==> src/rtl/present_pkg.sv <==
`default_nettype none
// ============================================================================
//  Module      : present_pkg
//  Description : Shared PRESENT definitions: datapath widths, the round-FSM
//                state encoding and the pLayer bit permutation. The full-round
//                core uses the pLayer helper too.
//  Revision    : 1.0 - initial release
// ============================================================================
package present_pkg;

   localparam int STATE_W  = 64;
   localparam int NIBBLE_W = 4;

   // Round FSM state encoding
   typedef logic [1:0] fsm_state_t;
   localparam logic [1:0] ST_IDLE = 2'd0;
   localparam logic [1:0] ST_SUB  = 2'd1;
   localparam logic [1:0] ST_DONE = 2'd2;

   // pLayer: bit i moves to 16*i mod 63. Bit 63 is a fixed point.
   function automatic logic [STATE_W-1:0] present_player(input logic [STATE_W-1:0] s);
      logic [STATE_W-1:0] p;
      p = '0;
      for (int i = 0; i < STATE_W - 1; i++) begin
         p[(16 * i) % 63] = s[i];
      end
      p[STATE_W-1] = s[STATE_W-1];
      return p;
   endfunction

endpackage
`default_nettype wire

==> src/rtl/sbox.sv <==
`default_nettype none
// ============================================================================
//  Module      : sbox
//  Description : 4-bit PRESENT S-box (combinational) with one scan flop
//                chained in by the parent.
//  Ports       : clk   - scan flop clock
//                din   - nibble in
//                dout  - substituted nibble
//                scand - scan data in
//                scanq - scan data out (one clock of latency, not reset)
//  Revision    : 1.0 - initial release
// ============================================================================
module sbox (
   input  logic       clk,
   input  logic [3:0] din,
   output logic [3:0] dout,
   input  logic       scand,
   output logic       scanq
);

   always_comb begin
      dout = 4'h0;
      case (din)
         4'h0: dout = 4'hC;
         4'h1: dout = 4'h5;
         4'h2: dout = 4'h6;
         4'h3: dout = 4'hB;
         4'h4: dout = 4'h9;
         4'h5: dout = 4'h0;
         4'h6: dout = 4'hA;
         4'h7: dout = 4'hD;
         4'h8: dout = 4'h3;
         4'h9: dout = 4'hE;
         4'hA: dout = 4'hF;
         4'hB: dout = 4'h8;
         4'hC: dout = 4'h4;
         4'hD: dout = 4'h7;
         4'hE: dout = 4'h1;
         4'hF: dout = 4'h2;
         default: dout = 4'h0;
      endcase
   end

   // Scan flop is deliberately outside the functional reset domain.
   always_ff @(posedge clk) begin
      scanq <= scand;
   end

endmodule
`default_nettype wire

==> src/rtl/present_sp_layer.sv <==
`default_nettype none
// ============================================================================
//  Module      : present_sp_layer
//  Description : Serial PRESENT substitution/permutation layer. Loads
//                state ^ key, substitutes LANES nibbles per cycle through the
//                sbox lanes while rotating a 64-bit shift register, then
//                presents pLayer(sreg) until downstream accepts it.
//  Parameters  : LANES      - sbox instances (1, 2, 4, 8 or 16)
//  Ports       : clk, rst_n - clock, asynchronous active-low reset
//                in_valid / in_ready / in_state / in_key - input handshake
//                out_valid / out_ready / out_state       - output handshake
//                scand / scanq - scan chain through the sbox lanes
//  Revision    : 1.0 - initial release
// ============================================================================
module present_sp_layer
   import present_pkg::*;
#(
   parameter int LANES = 1
) (
   input  logic               clk,
   input  logic               rst_n,
   input  logic               in_valid,
   output logic               in_ready,
   input  logic [STATE_W-1:0] in_state,
   input  logic [STATE_W-1:0] in_key,
   output logic               out_valid,
   input  logic               out_ready,
   output logic [STATE_W-1:0] out_state,
   input  logic               scand,
   output logic               scanq
);

   localparam int         N        = 16 / LANES;
   localparam int         SHIFT    = NIBBLE_W * LANES;
   localparam logic [3:0] CNT_LAST = 4'(N - 1);

   fsm_state_t         state;
   logic [3:0]         cnt;
   logic [STATE_W-1:0] sreg;
   logic [STATE_W-1:0] sreg_next;
   logic [SHIFT-1:0]   sub_out;
   logic [LANES:0]     scan_chain;

   assign scan_chain[0] = scand;
   assign scanq         = scan_chain[LANES];

   // Lane j always works on the lowest nibbles of the register, so after
   // N shifts every nibble has passed through a lane exactly once.
   for (genvar j = 0; j < LANES; j++) begin : g_lane
      sbox u_sbox (
         .clk   (clk),
         .din   (sreg[NIBBLE_W*j +: NIBBLE_W]),
         .dout  (sub_out[NIBBLE_W*j +: NIBBLE_W]),
         .scand (scan_chain[j]),
         .scanq (scan_chain[j+1])
      );
   end

   // Substituted nibbles re-enter at the top; with all 16 lanes the whole
   // register is replaced in one step.
   if (LANES == 16) begin : g_full_width
      assign sreg_next = sub_out;
   end else begin : g_partial_width
      assign sreg_next = {sub_out, sreg[STATE_W-1:SHIFT]};
   end

   always_ff @(posedge clk or negedge rst_n) begin
      if (!rst_n) begin
         state <= ST_IDLE;
         cnt   <= 4'd0;
         sreg  <= '0;
      end else begin
         case (state)
            ST_IDLE: begin
               if (in_valid) begin
                  sreg  <= in_state ^ in_key;
                  cnt   <= 4'd0;
                  state <= ST_SUB;
               end
            end
            ST_SUB: begin
               sreg <= sreg_next;
               cnt  <= cnt + 4'd1;
               if (cnt == CNT_LAST) begin
                  state <= ST_DONE;
               end
            end
            ST_DONE: begin
               if (out_ready) begin
                  state <= ST_IDLE;
               end
            end
            default: state <= ST_IDLE;
         endcase
      end
   end

   assign in_ready  = (state == ST_IDLE);
   assign out_valid = (state == ST_DONE);
   assign out_state = present_player(sreg);

endmodule
`default_nettype wire
==> config.mk <==
export PLATFORM = asap7
export DESIGN_NAME = present_sp_layer
export DESIGN_NICKNAME = d
export VERILOG_FILES = /design/src/rtl/present_pkg.sv /design/src/rtl/sbox.sv /design/src/rtl/present_sp_layer.sv
export SDC_FILE = /design/constraint.sdc
export NUM_CORES = 1
export LEC_CHECK = 0
export BUFFER_PORTS_ARGS = -buffer_cell BUFx4_ASAP7_75t_R
export CORE_UTILIZATION = 30
export CORNER = TC
export DETAILED_ROUTE_END_ITERATION = 8
export GPL_ROUTABILITY_DRIVEN = 0
export PLACE_DENSITY = 0.56
export SETUP_SLACK_MARGIN = 40.0
export SKIP_LAST_GASP = 1
export SYNTH_ARGS = -nofsm -noshare
export SYNTH_HDL_FRONTEND = slang
export SYNTH_SLANG_ARGS = --single-unit
export TNS_END_PERCENT = 30
==> constraint.sdc <==
# times in ps, capacitances in fF
create_clock -name clk -period 530 [get_ports clk]
set_input_delay 132.5 -clock clk [delete_from_list [all_inputs] [get_ports clk]]
set_output_delay 132.5 -clock clk [all_outputs]
set_load 0.5 [all_outputs]
==> reports/results.ini, run 1 <==
[setup_path]
rr_worst_depth = 5
start_kind = register
rrSetupSlack_ps = 174
cp_max_fo = 33
crit_arrival_ps = 262
cp-end-kind = output pin
critPathRequiredTime_ps = 398
r2r-end = sreg[42]
reg2reg_from = state[0]
path_class = reg -> out

[hold_path]
whs_path_depth = 1
hp-start = sreg[37]
holdPathEnd = sreg[37]
hp-class = reg -> reg

[logic_synthesis]
yosysWarnings = 1
synthCells = 407
synth_top_area_frac = 0.413
ys_ff_latch = 71
netlist_area_um2 = 64.2
ys_types = 28
yosysSeqAreaShare = 0.418
yosysTopAreaCell = DFFASRHQNx1
avgSynthCellArea_um2 = 0.158
ys_top_cells_by_area = DFFASRHQNx1, XNOR2x2, AO221x1

[detailed_routing]
drc = 0
firstDrtPassIters = 4
vias = 4952
wire_per_inst_um = 2.10
drt_first_iter_violations = 232
drtAntennaViolNets = 0
routed_wl_um = 1610
drt-vias-per-instance = 6.45

[sta]
fmax_mhz = 2540
hold_viol_final = 0
fin_worst_skew_ps = 3.92
finalCriticalPeriod_ps = 394
worst_slack_ps = 136
setup_viol = 0
period_share = 0.744
fin_tns_setup_ps = 0
tightest_slew_ps = 183
relSlewSlack = 0.428
rsz0062_at_grt = no
slew_violations = 0

[cts]
cts_sinks = 71
cts_resized = 0
cts_made_buffers = 9
cts.reportedPaths.clkPinSlew_ps = 22
worstSkewPairLatency_ps = 63
tritoncts = done
clk_path_buf_depth = 2
h-tree-depth = 3
cts_setup_buffers = 0
postCtsHoldBufs = 0
root_buffer = BUFx4

[cells_and_area]
fin_nets = 791
fin_area_um2 = 89.6
drive_above_1_share = 0.459
mostFrequentLayoutCells = BUFx4, DFFASRHQNx1, TIEHIx1
seqCellArea_um2 = 26.8
area_growth_pct = 39.6
num_antenna_cells = 0
multiInputGateArea_um2 = 30.9
final_util = 0.429
n_fill_cell = 1059
layout_commonest_cell = BUFx4

[floorplanning]
die_area_um2 = 276
die_w_um = 16.6
fp-row-count = 53
boundaryPins = 200
die_y_um = 16.6
start_util = 0.308
coreArea_um2 = 209

[power_and_ir_drop]
internal_power_uw = 717
pwr-share-clk = 0.093
p_comb_frac = 0.570
p_leak_uw = 0.0621
ir_worst_vdd_uv = 2560
seqPwrFrac = 0.337
p_sw_frac = 0.383
switching_power_uw = 444
power_density_nw_per_um2 = 13000

[global_route]
grt_pass1_wl_um = 2560
track_usage = 0.0718
grt_pass1_vias = 5034
grt-ovfl-total = 0
grt_max_degree = 71

[placement]
io_buffers = 199
place_ws_ps = 176
placed_area_um2 = 87.9
dpl.hpwl_um = 1210

[outcome]
status = complete, no violations

[flow_run]
cap_violations = 0

[kinds of logic (layout without fill, tap and decap cells)]
logic type | count (synthesis) | count (layout) | synth area share
buffers and inverters | 103 | 289 | 0.0995
and+or+nand+nor | 20 | 20 | 0.0291
DFF | 71 | 71 | 0.418
xor gates and xnor gates | 65 | 65 | 0.162
AOI/OAI and AO/OA | 147 | 147 | 0.290
other | 1 | 70 | 0.000681
[worst max-delay path by stage]
| stage | slack [ps] | startpoint | to | cells past startpoint |
|---|---|---|---|---|
| 2_1_floorplan | 266 | in_valid | sreg[47] | 5 |
| 3_3_place_gp | 184 | state[0] | sreg[34] | 5 |
| 3_5_place_dp | 176 | state[0] | sreg[26] | 5 |
| 4_1_cts | 132 | state[0] | out_valid | 3 |
| 5_1_grt | 122 | state[0] | out_valid | 3 |
| 6_report | 136 | state[0] | out_valid | 3 |
[routing by layer]
layer | GRT usage | vias up | routed length [um] | share of wire
M1 | - | 1839 | - | -
M2 | 0.156 | 2639 | 591 | 0.37
M3 | 0.129 | 375 | 706 | 0.44
M4 | 0.0459 | 99 | 224 | 0.14
M5 | 0.0252 | 0 | 87 | 0.054
M6 | 0 | 0 | 0 | 0
M7 | 0 | - | 0 | 0
[power by group through the flow]
| stage | Clock (uW) | Combinational [uW] | Sequential, uW |
|---|---|---|---|
| 5_1_grt | 116 | 703 | 401 |
| 3_5_place_dp | 0 | 669 | 397 |
| 3_3_place_gp | 0 | 663 | 397 |
| 6_report | 108 | 662 | 392 |
| 2_1_floorplan | 0 | 516 | 367 |
| 4_1_cts | 110 | 671 | 393 |
[Yosys cell counts (all sizes together)]
cell / instances
AND2: 3
AND3: 2
AO21: 9
AO22: 3
AO221: 61
BUF: 34
DFFASRHQN: 70
DFFHQN: 1
INV: 69
NAND2: 3
NOR2: 5
OA21: 7
OA211: 2
OA22: 1
OAI21: 64
OR3: 3
OR4: 4
TIEHI: 1
XNOR2: 60
XOR2: 5
[critical path, cell delays in order, from the launching register on]
cell and delay (ps):
DFFASRHQNx1 74, INVx2 62, NOR2x1 29, BUFx4 33
[stage by stage]
stage	instances	total power (uW)	hold slack (ps)
2_1_floorplan	476	883	54.8
3_3_place_gp	753	1060	56.8
3_5_place_dp	753	1070	56.7
4_1_cts	768	1170	56.2
5_1_grt	768	1220	58.4
6_report	768	1160	55.6
[sequential cells by signal (all words and copies together), names as in the netlist]
name                 count
cnt                      4
state                    2
sreg                    64
g_lane.u_sbox.scanq      1
[area by class of cell]
| class | instances | area share |
|---|---|---|
| Multi-Input combinational cell | 232 | 0.345 |
| Tap cell | 106 | 0.0345 |
| Tie cell | 70 | 0.0342 |
| Inverter | 69 | 0.0350 |
| Clock buffer | 15 | 0.0185 |
| Timing Repair Buffer | 205 | 0.233 |
| Sequential cell | 71 | 0.299 |
(Power assumes the default switching activity.)
==> run 2: changes to the inputs <==
Clock period 530 ps to 375 ps, I/O delays scaled along.
==> run 2 against run 1 <==
Compared with the run above:
- combinational power increased by 45%
- critical path depth grew 1
- first-iteration DRC count down 43%
- register-to-register slack lost 98 ps
- sequential share of layout area fell by 0.30 points
- non-clock buffer count is 4 higher
- sequential power up 41%
- worst setup slack worse by 83 ps
- cell count is 0.65% higher
- clock skew increased by 0.11 ps
==> reports/results.ini, run 2 (synthesis gave the netlist of run 1 again) <==
[sta]
tightest_slew_ps = 191
hold_viol_final = 0
rsz0062_at_grt = no
relSlewSlack = 0.404
setup_viol = 0
finalCriticalPeriod_ps = 322
slew_violations = 0
fmax_mhz = 3100
fin_tns_setup_ps = 0
fin_worst_skew_ps = 4.03
period_share = 0.859

[cells_and_area]
num_antenna_cells = 0
n_fill_cell = 1069
area_growth_pct = 41.0
top_register = sreg
reg_top3 = sreg (64), cnt (4), state (2)
mostFrequentLayoutCells = BUFx4, DFFASRHQNx1, TIEHIx1
stdcell_count = 773
largest_reg_flops = 64
layout_commonest_cell = BUFx4
drive_above_1_share = 0.465
fin_nets = 795

[global_route]
grt_max_degree = 71
grt-ovfl-total = 0
track_usage = 0.0707
grt_pass1_wl_um = 2530
m3_usage = 0.129
use_m4 = 0.0447
use_m2 = 0.148
grt_pass1_vias = 5075
busiest_layer = M2

[detailed_routing]
drt-vias-per-instance = 6.49
drtAntennaViolNets = 0
wire_per_inst_um = 2.09
vias = 5014
drt_first_iter_violations = 133
routed_wl_um = 1610
drc = 0
firstDrtPassIters = 4

[setup_path]
cp-end-kind = output pin
critPathCapture = out_valid
start_kind = register
reg2reg_from = state[0]
critPathRequiredTime_ps = 281
r2r-end = state[0]
cp_max_fo = 17
path_cells = INVx2, BUFx12f, NOR2x2, BUFx4
path_class = reg -> out
crit_arrival_ps = 228
worst_path_largest_cell_delay_ps = 75
rr_worst_depth = 5
rrSetupSlack_ps = 76
cp-startpoint = state[0]
crit_slowest_cell = DFFASRHQNx1

[power_and_ir_drop]
p_leak_uw = 0.0639
ir_worst_vdd_uv = 4700
power_density_nw_per_um2 = 18600

[placement]
io_buffers = 199
dp.cells = 754
dpl.hpwl_um = 1220

[hold_path]
whs_path_depth = 1
hp-class = in -> reg

[cts]
worstSkewPairLatency_ps = 63
cts.reportedPaths.clkPinSlew_ps = 22
tritoncts = done
root_buffer = BUFx4
h-tree-depth = 3
postCtsHoldBufs = 0
clk_path_buf_depth = 2
cts_made_buffers = 9
cts_sinks = 71

[floorplanning]
start_util = 0.308
die_w_um = 16.6
coreArea_um2 = 209
boundaryPins = 200
die_y_um = 16.6
fp-row-count = 53
die_area_um2 = 276

[flow_run]
cap_violations = 0

[outcome]
status = complete, no violations

-- run 2: cell count changes in the layout (fill, tap and decap cells not counted) --
cell / previous run / this run
BUFx2: 3 / 2
BUFx12f: 0 / 1
NOR2x1: 5 / 4
INVx3: 0 / 1
BUFx10: 0 / 3
NOR2x2: 0 / 1
BUFx4: 208 / 209
BUFx6f: 1 / 2
BUFx3: 5 / 6
BUFx8: 3 / 1
-- run 2: worst min-delay path by stage --
| stage | from | end | slack, ps |
|---|---|---|---|
| floorplan | sreg[37] | sreg[37] | 55 |
| global placement | sreg[37] | sreg[37] | 57 |
| detailed placement | sreg[37] | sreg[37] | 57 |
| CTS | scand | g_lane[0].u_sbox.scanq | 35 |
| global route | scand | g_lane[0].u_sbox.scanq | 32 |
| finish | scand | g_lane[0].u_sbox.scanq | 38 |
-- run 2: final cells by class --
type,count,area [um2],share of cell area
repair buffers,209,21.5,0.237
multi-input cells,232,31.0,0.342
inverters,69,3.13,0.0346
flip-flops and latches,71,26.8,0.296
clock inverters,1,0.0729,0.000805
well taps,106,3.09,0.0341
clock buffers,15,1.85,0.0205
tie cells,70,3.06,0.0338
-- run 2: per-stage QoR --
step / utilization / cell area (um2) / power [uW] / setup slack (ps) / hold WS (ps)
final: 0.434 / 90.5 / 1690 / 52.9 / 37.6
after global routing: 0.434 / 90.5 / 1760 / 42.1 / 32.1
after floorplan: - / 67.2 / 1250 / 131 / 54.8
after detailed placement: 0.422 / 88.1 / 1520 / 78.4 / 57.1
after global placement: 0.422 / 88.1 / 1510 / 80.6 / 56.7
after CTS: 0.433 / 90.3 / 1690 / 43.0 / 35.0
-- run 2: repair_timing --
action                     CTS  global route
setup endpoints to repair    1             1
cloned                       0             1
setup buffers                1             1
gates resized for setup      4             1
-- run 2: power by group --
group	switching (uW)	leakage, uW	total (uW)	internal [uW]
logic	429	0.0487	962	534
clock network	78.0	0.00245	169	91.4
registers	135	0.0128	554	419
-- run 2: routing by layer --
| metal | routed length (um) | vias to the layer above |
|---|---|---|
| M1 | - | 1848 |
| M2 | 572 | 2666 |
| M3 | 717 | 400 |
| M4 | 221 | 100 |
| M5 | 100 | 0 |
| M6 | 0 | 0 |
| M7 | 0 | - |
-- run 2: worst max-delay path: cells and delay by family, from the launching register on --
kind | cells | cell delay, ps
flip-flops | 1 | 75
buffers and inverters | 3 | 77
AND/OR/NAND/NOR | 1 | 11
==> run 3: changes to the inputs <==
Settings changed: BUFFER_PORTS_ARGS -buffer_cell BUFx4_ASAP7_75t_R to -buffer_cell BUFx2_ASAP7_75t_R.
==> run 3 against run 2 <==
Compared with the run above:
- clock power barely moved
- clock skew about the same
- routed wire length fell by 1.4%
- worst setup slack improved by 3.7 ps
- non-clock buffer count increased by 2
- utilization fell by 2.7 points
- via count increased by 0.88%
- sequential cell count unchanged
- first-iteration DRC count grew 29%
- sequential share of layout area rose by 2.0 points
- largest power group unchanged
- power fell by 4.7%
- critical path depth is the same
==> reports/results.ini, run 3 (synthesis gave the netlist of run 1 again) <==
[detailed_routing]
wl_m4_um = 216
firstDrtPassIters = 4
wire_per_inst_um = 2.05
routed_wl_um = 1590
wl_m3_um = 702
vias = 5058
drt_first_iter_violations = 172
wl_m2_um = 578
drtAntennaViolNets = 0
drt-vias-per-instance = 6.53
drc = 0

[cells_and_area]
fin_nets = 797
stdcell_count = 775
drive_above_1_share = 0.465
mostFrequentLayoutCells = BUFx2, DFFASRHQNx1, TIEHIx1
reg_top3 = sreg (64), cnt (4), state (2)
top_register = sreg
num_antenna_cells = 0
largest_reg_flops = 64
area_growth_pct = 32.2
layout_commonest_cell = BUFx2

[floorplanning]
coreArea_um2 = 209
die_w_um = 16.6
fp-row-count = 53
die_area_um2 = 276
die_y_um = 16.6
boundaryPins = 200
start_util = 0.308

[global_route]
grt_pass1_vias = 4971
track_usage = 0.0694
grt-ovfl-total = 0
grt_max_degree = 40
grt_pass1_wl_um = 2470

[setup_path]
path_cells = INVx2, BUFx10, NOR2x1, BUFx2
start_kind = register
path_buf_inv = 3
cp-end-kind = output pin
worst_path_largest_cell_delay_ps = 68
path_class = reg -> out
crit_arrival_ps = 225
cp_top_family = buffers and inverters
cp_max_fo = 38
critPathRequiredTime_ps = 281
crit_slowest_cell = DFFASRHQNx1

[placement]
io_buffers = 199
dpl.hpwl_um = 1230
dp.cells = 756

[sta]
tightest_slew_ps = 154
rsz0062_at_grt = no
fmax_mhz = 3140
finalCriticalPeriod_ps = 318
slew_violations = 0
fin_worst_skew_ps = 3.99
hold_viol_final = 0
setup_viol = 0
fin_tns_setup_ps = 0
period_share = 0.849
relSlewSlack = 0.519

[cts]
clk_path_buf_depth = 2
postCtsHoldBufs = 0
cts.reportedPaths.clkPinSlew_ps = 23
tritoncts = done
h-tree-depth = 3
root_buffer = BUFx4
worstSkewPairLatency_ps = 63
cts_made_buffers = 9
cts_sinks = 71

[power_and_ir_drop]
power_density_nw_per_um2 = 18900
p_leak_uw = 0.0539
ir_worst_vdd_uv = 3520

[flow_run]
cap_violations = 0

[outcome]
status = complete, no violations

[hold_path]
hp-class = in -> reg

run 3: what timing repair did:
| item | CTS | global route |
|---|---|---|
| resized for setup | 4 | 0 |
| setup endpoints to repair | 1 | 1 |
| setup buffers | 1 | 2 |
run 3: through the flow:
step / hold slack (ps) / cell area, um2 / worst slack (ps) / total power (uW) / util
2_1_floorplan: 54.8 / 67.2 / 131 / 1250 / -
3_3_place_gp: 56.9 / 82.6 / 83.6 / 1430 / 0.396
3_5_place_dp: 57.7 / 82.6 / 82.4 / 1440 / 0.396
4_1_cts: 28.0 / 84.7 / 42.3 / 1610 / 0.406
5_1_grt: 23.6 / 84.9 / 43.5 / 1680 / 0.407
6_report: 30.9 / 84.9 / 56.6 / 1610 / 0.407
run 3: final timing paths:
path / startpoint / endpoint / slack (ps) / depth (start not counted)
setup / recovery: state[0] / out_valid / 57 / 4
hold reg to reg: sreg[37] / sreg[37] / 57 / 1
max in group asynchronous: rst_n / sreg[59] / 210 / 2
hold / removal: scand / g_lane[0].u_sbox.scanq / 31 / 1
setup reg to reg: state[0] / cnt[0] / 90 / 6
min in group asynchronous: rst_n / sreg[30] / 48 / 1
run 3: where the power goes:
group          internal (uW)  leakage [uW]  total, uW  switching, uW
Sequential               419        0.0128        554            135
Combinational            455        0.0387        883            429
Clock                   91.4       0.00245        170           78.4
run 3: cell type report:
cell class              count  area (um2)
tie cells                  70        3.06
fillers                  1086         124
multi-input cells         232        30.9
inverters                  69        3.13
repair buffers            211        15.9
well taps                 106        3.09
clock buffers              15        1.85
clock inverters             1      0.0729
flip-flops and latches     71        26.8
run 3: per-layer routing:
layer,share of wire,global-route usage
M2,0.36,0.149
M3,0.44,0.126
M4,0.14,0.0425
M5,0.058,0.0262
M6,0,0
M7,0,0
